`src/rtl/sat_counter32.sv`:
```
// ============================================================================
// Module      : sat_counter32
// Description : 32-bit up counter with synchronous clear and enable; holds at
//               all-ones instead of wrapping.
// Revision    : 1.0 - initial release
// ============================================================================
`default_nettype none

module sat_counter32 (
    input  logic        clock_i,
    input  logic        reset_i,
    input  logic        clear_i,
    input  logic        en_i,
    output logic [31:0] count_o
);

    logic [31:0] count_q;
    logic [31:0] count_d;

    always_comb begin
        count_d = count_q;
        if (clear_i) begin
            count_d = 32'd0;
        end else if (en_i && (count_q != 32'hFFFF_FFFF)) begin
            count_d = count_q + 32'd1;
        end
    end

    always_ff @(posedge clock_i or negedge reset_i) begin
        if (!reset_i) begin
            count_q <= 32'd0;
        end else begin
            count_q <= count_d;
        end
    end

    assign count_o = count_q;

endmodule

`default_nettype wire

```
`config.mk`:
```
export PLATFORM = ihp-sg13g2
export DESIGN_NAME = sat_counter32
export DESIGN_NICKNAME = d
export VERILOG_FILES = /design/src/rtl/sat_counter32.sv
export SDC_FILE = /design/constraint.sdc
export NUM_CORES = 1
export LEC_CHECK = 0
export ABC_CLOCK_PERIOD_IN_PS = 1400
export CAP_MARGIN = 20
export CORE_AREA = 18 18 114 155
export DETAILED_ROUTE_END_ITERATION = 8
export DIE_AREA = 0 0 132 173
export DONT_BUFFER_PORTS = 1
export GPL_TIMING_DRIVEN = 0
export SETUP_SLACK_MARGIN = 0.3
export SYNTH_ARGS = -nofsm -noshare
export SYNTH_HDL_FRONTEND = slang
export SYNTH_SLANG_ARGS = --single-unit
```
`constraint.sdc`:
```
create_clock -name clock_i -period 1.4 [get_ports clock_i]
set_clock_uncertainty 0.1 [all_clocks]
set_input_delay 0.14 -clock clock_i [delete_from_list [all_inputs] [get_ports clock_i]]
set_output_delay 0.14 -clock clock_i [all_outputs]
set_load 0.1 [all_outputs]
```
==> impl_metrics.csv, run 1 <==
group,metric,value,unit
floorplan,fp.dieH,173,um
route,via_count,1561,
sta,fin_crit_sh,1.21,
cells_and_area,drive_gt1_frac,0.349,
sta,slew_viol_final,0,
cells_and_area,syn_to_final_growth,25.0,%
sta,fanout_violations,0,
route,routed-wl-metal4,143,um
logic_synthesis,synth-seq-cells,32,
run_status,outcome,"finished with violations",
cells_and_area,diodes,0,
cells_and_area,final_cell_area,3940,sq um
min_path,hp-class,"input port to flip-flop",
clock_tree,clock_latency,0.22,ns
sta,setup_viol,32,
route,top_layer_used,"Metal4",
logic_synthesis,yosysUniqueCellTypes,28,
logic_synthesis,ys_warn_count,1,
worst_setup_path,cp-end-kind,"flip-flop",
logic_synthesis,yosysTopAreaCell,"dfrbpq_1",
grt,grt_max_degree,33,
clock_tree,cts_max_path_buffers,2,
placement,dp_hpwl,5050,um
route,first_pass_iters,4,
logic_synthesis,ys_top_cells_by_area,"dfrbpq_1 50%, and4_1 5.5%, nor2_1 4.8%, a21oi_1 4.6%, xnor2_1 4.1%",
grt,grt_pass1_vias,1560,
floorplan,start_util,0.243,
run_status,violations,"negative setup slack",
floorplan,core,13000,sq um
floorplan,io_pins,36,
route,route.detailed.drc,0,
grt,antenna_found_initial,0,
floorplan,core.rowCount,36,
logic_synthesis,netlist_top_cells_count,"32 x dfrbpq_1, 21 x nor2_1, 16 x a21oi_1",
flow_run,drv_cap,0,
sta,fmax,593,MHz
cells_and_area,largest_register_ffs,32,
pwr,cellPowerDensity,447,nW/um^2
pwr,p_leak,582,nW
logic_synthesis,netlist_instances,190,
logic_synthesis,synth-main-ff-cell,"dfrbpq_1",
worst_setup_path,cp.required,1.40,ns
floorplan,num_tap_cells,0,
logic_synthesis,ys_seq_area_frac,0.497,
clock_tree,htree_levels,3,
worst_setup_path,cp_data_arrival_time,1.69,ns
sta,setup_ws,-0.287,ns
floorplan,die-width,132,um
placement,io_buffers,0,
floorplan,dieArea,22800,sq um
clock_tree,clk_pin_slew,0.04,ns
grt,grt_pass1_wl,10900,um
cells_and_area,nFillCells,875,
placement,place_congestion,0.476,
sta,rsz0062_at_grt,"yes",
route,ant_nets,0,
pwr,irDropWorstVdd,0.00309,V
pwr,total_power,1.76,mW
logic_synthesis,synth.most_common_cell,"dfrbpq_1",
sta,tightestPinTransition,0.529,ns
worst_setup_path,cp_max_fo,5,
clock_tree,cts.sinks,32,
clock_tree,tritoncts,"done",
sta,hold-worst-slack,0.0513,ns
logic_synthesis,syn_nets,194,
sta,fin_crit,1.69,ns
logic_synthesis,syn_avg_cell_area,16.6,sq um
logic_synthesis,syn_area,3160,sq um
grt,grt_overflow_total,0,
clock_tree,cts-root-buf,"buf_4",
sta,relSlewSlack,0.789,
cells_and_area,fin_nets,246,
route,wl_metal2,4130,um
route,metal3_length,2940,um
cells_and_area,final_core_util,0.303,
placement,placed_area,3280,sq um
clock_tree,numCtsBuffers,9,
route,drt_wl_total,7210,um
route,viasPerCell,6.48,
grt,grt_usage,0.0445,
route,drtIter0Drc,111,
worst_setup_path,critPathKind,"flip-flop to flip-flop",
worst_setup_path,start_kind,"flip-flop",
route,wire_per_inst,29.9,um
logic_synthesis,yosysTopAreaCellShare,0.497,
sta,hold_viol,0,
## repair_timing
item,CTS,global route
resized for setup,23,9
hold buffers,2,0
endpoints found under the hold margin,33,0
setup endpoints to repair,32,40
setup buffers,24,6
cloned,0,0
pin swaps,21,13
## final cells by class
cell class              instances  area [sq um]  share of cell area
plain buffers                   9           132              0.0336
clock buffers                  10           138              0.0350
inverters                       8          43.5              0.0110
multi-input cells             141          1590               0.403
flip-flops and latches         32          1620               0.412
repair buffers                 41           415               0.105
## per-stage QoR
| step | std cells | TNS, ns | setup slack [ns] |
|---|---|---|---|
| floorplan | 190 | -1.36 | -0.171 |
| global placement | 190 | -5.54 | -0.336 |
| detailed placement | 194 | -8.03 | -0.474 |
| finish | 241 | -6.34 | -0.287 |
| CTS | 230 | -5.75 | -0.291 |
| global route | 241 | -8.82 | -0.350 |
## final timing paths
path | start | endpoint | slack (ns) | cells after the start
setup reg to reg | count_o[9] | count_o[25] | -0.29 | 10
hold reg to reg | count_o[15] | count_o[15] | 0.37 | 2
min in group asynchronous | reset_i | count_o[9] | 0.44 | 2
max in group asynchronous | reset_i | count_o[17] | 0.38 | 4
hold / removal | en_i | count_o[0] | 0.05 | 2
setup / recovery | count_o[9] | count_o[25] | -0.29 | 10
## cells by family (layout without fill, tap and decap cells)
group / after synthesis / after routing / share of synthesized area
compound gates: 27 / 27 / 0.0805
xor+xnor: 9 / 9 / 0.0414
buf+inv: 17 / 68 / 0.0431
flops: 32 / 32 / 0.497
mux: 4 / 4 / 0.0230
simple gates: 101 / 101 / 0.315
## critical path, cell delays in order, from the launching register on
cell      delay [ns]
dfrbpq_2        0.35
and4_1          0.24
buf_8           0.08
nand4_1         0.11
buf_2           0.14
buf_8           0.08
buf_1           0.08
buf_8           0.08
nor4_2          0.14
xnor2_1         0.12
nor2_1          0.05
## layout by cell type (no fill, tap or decap), types with 7 or more instances in the layout
cell type / instances
inv_1: 8
buf_4: 12
nand4_1: 7
nor2_1: 16
xnor2_1: 9
buf_8: 8
a21oi_1: 15
nor2b_1: 7
buf_1: 30
and2_1: 8
o21ai_1: 9
nor3_2: 11
nand2_1: 8
buf_2: 8
dfrbpq_2: 31
nand3_1: 10
and4_1: 11
## layer usage
metal,up-vias,global-route usage
Metal2,727,0.123
Metal3,24,0.0622
Metal1,810,-
Metal4,0,0
Metal5,-,0
## power by group
part / switching, mW / internal [mW]
logic: 0.0296 / 0.0114
registers: 0.0193 / 1.24
clock network: 0.216 / 0.243
total: 0.265 / 1.50
Power figures use the tool's default switching activity.
==> run 2: changes to the inputs <==
--- a/config.mk
+++ b/config.mk
@@ -8,11 +8,13 @@
 export ABC_CLOCK_PERIOD_IN_PS = 1400
 export CAP_MARGIN = 20
 export CORE_AREA = 18 18 114 155
+export CTS_BUF_LIST = sg13g2_buf_8
 export DETAILED_ROUTE_END_ITERATION = 8
 export DIE_AREA = 0 0 132 173
 export DONT_BUFFER_PORTS = 1
 export GPL_TIMING_DRIVEN = 0
 export SETUP_SLACK_MARGIN = 0.3
+export SLEW_MARGIN = 15
 export SYNTH_ARGS = -nofsm -noshare
 export SYNTH_HDL_FRONTEND = slang
 export SYNTH_SLANG_ARGS = --single-unit
==> run 2 against run 1 <==
Effect of this change:
- the flow still finishes with violations (negative setup slack)
- wire length grew 1.0%
- setup slack lost 0.0022 ns
- final area grew 2.1%
- power grew 16%
- cell count is the same
- combinational power is essentially flat
- via count grew 0.26%
- worst hold slack gained 0.052 ns
- critical path depth is the same
- sequential share of layout area shrank 0.85 points
- critical endpoint unchanged
==> impl_metrics.csv, run 2 (synthesis results as in run 1) <==
group,metric,value,unit
route,viasPerCell,6.49,
cells_and_area,nFillCells,875,
pwr,p_leak,579,nW
grt,grt_overflow_total,0,
placement,io_buffers,0,
grt,antenna_found_initial,0,
clock_tree,cts.sinks,32,
cells_and_area,largest_register_ffs,32,
route,route.detailed.drc,0,
sta,fanout_violations,0,
worst_setup_path,cp_max_fo,5,
min_path,hp-class,"input port to flip-flop",
cells_and_area,drive_gt1_frac,0.340,
clock_tree,htree_levels,3,
clock_tree,clk_pin_slew,0.02,ns
route,first_pass_iters,4,
route,ant_nets,0,
worst_setup_path,critPathKind,"flip-flop to flip-flop",
cells_and_area,multi_input_area,1570,sq um
cells_and_area,layout_commonest_cell,"dfrbpq_2",
grt,grt_usage,0.0448,
cells_and_area,diodes,0,
grt,grt_pass1_vias,1544,
placement,place_congestion,0.476,
run_status,violations,"negative setup slack",
run_status,outcome,"finished with violations",
floorplan,core,13000,sq um
floorplan,start_util,0.243,
floorplan,io_pins,36,
sta,relSlewSlack,0.788,
route,drt_wl_total,7280,um
worst_setup_path,cp-end-kind,"flip-flop",
sta,hold_viol,0,
worst_setup_path,cp_data_arrival_time,1.63,ns
floorplan,num_tap_cells,0,
sta,setup_ws,-0.289,ns
clock_tree,cts-root-buf,"buf_8",
cells_and_area,seqCellArea,1620,sq um
sta,rsz0062_at_grt,"yes",
placement,dp_hpwl,5050,um
cells_and_area,final_core_util,0.310,
floorplan,die-width,132,um
pwr,cellPowerDensity,506,nW/um^2
worst_setup_path,start_kind,"flip-flop",
flow_run,drv_cap,0,
route,wire_per_inst,30.2,um
sta,fmax,592,MHz
floorplan,core.rowCount,36,
grt,grt_max_degree,33,
cells_and_area,fin_nets,246,
floorplan,dieArea,22800,sq um
route,via_count,1565,
floorplan,fp.dieH,173,um
clock_tree,clock_latency,0.17,ns
cells_and_area,syn_to_final_growth,27.6,%
worst_setup_path,cp.required,1.35,ns
grt,grt_pass1_wl,11000,um
clock_tree,tritoncts,"done",
route,drtIter0Drc,139,
sta,slew_viol_final,0,
pwr,irDropWorstVdd,0.00451,V
sta,tightestPinTransition,0.532,ns
clock_tree,numCtsBuffers,9,
placement,post-place-ws,-0.474,ns
sta,setup_viol,32,
clock_tree,cts_max_path_buffers,2,
sta,fin_crit,1.69,ns
cells_and_area,final_cell_mix,"31 x dfrbpq_2, 27 x buf_1, 18 x buf_8, 18 x nor2_1, 16 x a21oi_1",
sta,fin_crit_sh,1.21,
[run 2: area by class of cell]
cell class / instances / area share
sequential: 32 / 0.403
multi-input combinational: 141 / 0.390
timing repair buffer: 41 / 0.109
clock buffer: 9 / 0.0527
buffer: 9 / 0.0329
inverter: 8 / 0.0108
clock inverter: 1 / 0.00135
[run 2: path summary, 6_finish.rpt]
kind | to | start | slack, ns | depth (start not counted)
min reg2reg | count_o[15] | count_o[15] | 0.37 | 2
min in group asynchronous | count_o[9] | reset_i | 0.50 | 2
max reg2reg | count_o[25] | count_o[9] | -0.29 | 10
max | count_o[25] | count_o[9] | -0.29 | 10
max in group asynchronous | count_o[17] | reset_i | 0.35 | 4
min | count_o[0] | en_i | 0.10 | 2
[run 2: layer usage]
layer	up-vias	part of all wire	routed length (um)	track usage
Metal1	812	-	-	-
Metal2	705	0.57	4170	0.127
Metal3	48	0.39	2870	0.0605
Metal4	0	0.033	237	0
Metal5	-	0	0	0
[run 2: timing repair]
item,4_1_cts,5_1_grt
hold endpoints to repair,33,0
hold buffers,2,0
setup buffers,24,6
pin swaps,22,10
endpoints found under the setup margin,32,40
gates resized for setup,21,9
[run 2: power breakdown]
group          internal, mW  switching [mW]  total [mW]
combinational        0.0120          0.0293      0.0413
sequential             1.25          0.0192        1.27
clock                 0.472           0.256       0.729
[run 2: through the flow]
step / hold slack (ns) / instance area, sq um / setup TNS (ns) / power (mW) / cells
2_1_floorplan: 0.137 / 3250 / -1.36 / 1.29 / 190
3_3_place_gp: 0.156 / 3250 / -5.54 / 1.30 / 190
3_5_place_dp: 0.156 / 3280 / -8.03 / 1.30 / 194
4_1_cts: 0.0958 / 3890 / -6.05 / 2.05 / 230
5_1_grt: 0.111 / 4030 / -8.56 / 2.09 / 241
6_report: 0.103 / 4030 / -6.27 / 2.04 / 241
[run 2: worst max-delay path, cell delays in order, from the launching register on]
cell and delay, ns:
dfrbpq_2 0.34, and4_1 0.24, buf_8 0.09, nand4_1 0.11, buf_2 0.14, buf_8 0.08, buf_1 0.08, buf_8 0.08
nor4_2 0.14, xnor2_1 0.12, nor2_1 0.05
==> run 3: changes to the inputs <==
--- a/config.mk
+++ b/config.mk
@@ -7,10 +7,10 @@
 export LEC_CHECK = 0
 export ABC_CLOCK_PERIOD_IN_PS = 1400
 export CAP_MARGIN = 20
-export CORE_AREA = 18 18 114 155
-export CTS_BUF_LIST = sg13g2_buf_8
+export CORE_AREA = 18 18 96 129
+export CTS_BUF_LIST = sg13g2_buf_2
 export DETAILED_ROUTE_END_ITERATION = 8
-export DIE_AREA = 0 0 132 173
+export DIE_AREA = 0 0 114 147
 export DONT_BUFFER_PORTS = 1
 export GPL_TIMING_DRIVEN = 0
 export SETUP_SLACK_MARGIN = 0.3
@@ -18,3 +18,4 @@
 export SYNTH_ARGS = -nofsm -noshare
 export SYNTH_HDL_FRONTEND = slang
 export SYNTH_SLANG_ARGS = --single-unit
+export TNS_END_PERCENT = 100
==> run 3 against run 2 <==
Effect of this change:
- the run still ends with negative setup slack unresolved
- register-to-register slack hardly changed
- wire length is 10% lower
- global-route usage is 1.0 points higher
- utilization is 14 points higher
- non-clock buffer count is 3 lower
- maximum frequency is 0.21% higher
- largest power group unchanged
- sequential cell count stayed put
- worst hold slack worse by 0.070 ns
==> impl_metrics.csv, run 3 (synthesis results as in run 1) <==
group,metric,value,unit
pwr,p_leak,309,nW
route,ant_nets,0,
grt,grt_overflow_total,0,
grt,grt_pass1_vias,1502,
cells_and_area,final_cell_mix,"31 x dfrbpq_2, 28 x buf_1, 18 x nor2_1",
worst_setup_path,r2r-start,"count_o[1]",
pwr,power_switching,250,uW
route,metal3_length,2780,um
worst_setup_path,cp-end-kind,"flip-flop",
worst_setup_path,r2r-end,"count_o[28]",
worst_setup_path,critPathKind,"flip-flop to flip-flop",
worst_setup_path,cp_data_arrival_time,1.71,ns
min_path,hold_depth,2,
route,drtIter0Drc,107,
sta,tightestPinTransition,0.515,ns
sta,fin_crit_sh,1.20,
clock_tree,cts-root-buf,"buf_2",
pwr,power_frac_clock,0.208,
placement,placed_area,3280,sq um
flow_run,drv_cap,0,
floorplan,io_pins,36,
floorplan,die-width,114,um
grt,grt_pass1_wl,9950,um
route,route.detailed.drc,0,
floorplan,dieArea,16800,sq um
cells_and_area,layout_commonest_cell,"dfrbpq_2",
cells_and_area,syn_to_final_growth,22.3,%
route,wire_per_inst,27.5,um
run_status,violations,"negative setup slack",
min_path,holdPathEnd,"count_o[0]",
cells_and_area,stdcell_count,238,
placement,dp_hpwl,4420,um
cells_and_area,diodes,0,
route,viasPerCell,6.35,
route,via_count,1512,
pwr,p_comb_frac,0.025,
floorplan,start_util,0.370,
route,routed-wl-metal4,63,um
worst_setup_path,start_kind,"flip-flop",
cells_and_area,largest_register_ffs,32,
floorplan,num_tap_cells,0,
worst_setup_path,ff2ff_path_depth,8,
cells_and_area,fin_nets,243,
sta,fin_crit,1.69,ns
grt,grt_max_degree,33,
min_path,hp-class,"input port to flip-flop",
placement,io_buffers,0,
sta,hold-worst-slack,0.0333,ns
clock_tree,numCtsBuffers,9,
min_path,worstHoldStart,"en_i",
route,wl_metal2,3710,um
clock_tree,cts.sinks,32,
sta,rsz0062_at_grt,"yes",
floorplan,core.rowCount,29,
floorplan,fp.dieH,147,um
cells_and_area,final_cell_area,3860,sq um
clock_tree,htree_levels,3,
worst_setup_path,cp.required,1.43,ns
placement,dp_cells,194,
sta,fmax,593,MHz
sta,slew_viol_final,0,
clock_tree,tritoncts,"done",
route,drt_wl_total,6550,um
pwr,sw_frac_of_total,0.152,
run_status,outcome,"finished with violations",
pwr,cellPowerDensity,425,nW/um^2
route,first_pass_iters,4,
sta,relSlewSlack,0.795,
sta,hold_viol,0,
grt,antenna_found_initial,0,
sta,setup_viol,32,
sta,totalNegativeSetupSlack,-5.55,ns
sta,setup_ws,-0.286,ns
pwr,p_seq_frac,0.768,
clock_tree,clock_latency,0.25,ns
worst_setup_path,cp_max_fo,7,
grt,grt_usage,0.0551,
clock_tree,cts_max_path_buffers,2,
pwr,irDropWorstVdd,0.00340,V
sta,fanout_violations,0,
floorplan,core,8520,sq um
placement,place_congestion,0.490,
cells_and_area,drive_gt1_frac,0.340,
worst_setup_path,r2r_setup_slack,-0.29,ns
clock_tree,clk_pin_slew,0.05,ns
pwr,p_int,1.39,mW
run 3: layout make-up:
type	count	area, sq um
Sequential cell	32	1620
Inverter	8	43.5
Fill cell	520	4670
Clock buffer	10	90.7
Buffer	9	132
Timing Repair Buffer	38	394
Multi-Input combinational cell	141	1570
run 3: how the worst max path moves through the flow:
stage                 from  cells after the start  slack (ns)          end
2_1_floorplan   count_o[9]                      7       -0.17  count_o[24]
3_3_place_gp   count_o[13]                      6       -0.36  count_o[29]
3_5_place_dp    count_o[9]                      8       -0.46  count_o[29]
4_1_cts         count_o[8]                      8       -0.31  count_o[29]
5_1_grt         count_o[9]                      9       -0.36  count_o[28]
6_report        count_o[1]                      8       -0.29  count_o[28]
run 3: power groups by stage:
| stage | Combinational, mW | Sequential [mW] | Clock (mW) |
|---|---|---|---|
| 2_1_floorplan | 0.0130 | 1.28 | 0 |
| 3_3_place_gp | 0.0187 | 1.28 | 0 |
| 3_5_place_dp | 0.0210 | 1.28 | 0 |
| 4_1_cts | 0.0367 | 1.26 | 0.353 |
| 5_1_grt | 0.0461 | 1.26 | 0.394 |
| 6_report | 0.0406 | 1.26 | 0.340 |
run 3: stage by stage:
step	power (mW)	worst slack (ns)	util
final	1.64	-0.286	0.453
after global routing	1.70	-0.359	0.453
after CTS	1.65	-0.312	0.434
after detailed placement	1.30	-0.461	0.384
after global placement	1.30	-0.359	0.381
after floorplan	1.29	-0.171	-
run 3: timing repair:
action,in CTS,in global routing
setup endpoints to repair,32,32
pin swaps,16,12
hold buffers,2,0
setup buffers,19,8
endpoints found under the hold margin,33,0
resized for setup,17,13
run 3: worst max-delay path: stages (launching register included):
cell	delay, ns
dfrbpq_2	0.37
and4_2	0.27
nand4_1	0.12
buf_2	0.13
buf_8	0.08
nor4_2	0.17
buf_1	0.13
nand2_2	0.05
mux2_1	0.14
run 3: metal layers:
| layer | vias up | track usage | part of all wire |
|---|---|---|---|
| Metal1 | 799 | - | - |
| Metal2 | 700 | 0.139 | 0.57 |
| Metal3 | 13 | 0.0859 | 0.42 |
| Metal4 | 0 | 0 | 0.0096 |
| Metal5 | - | 0 | 0 |
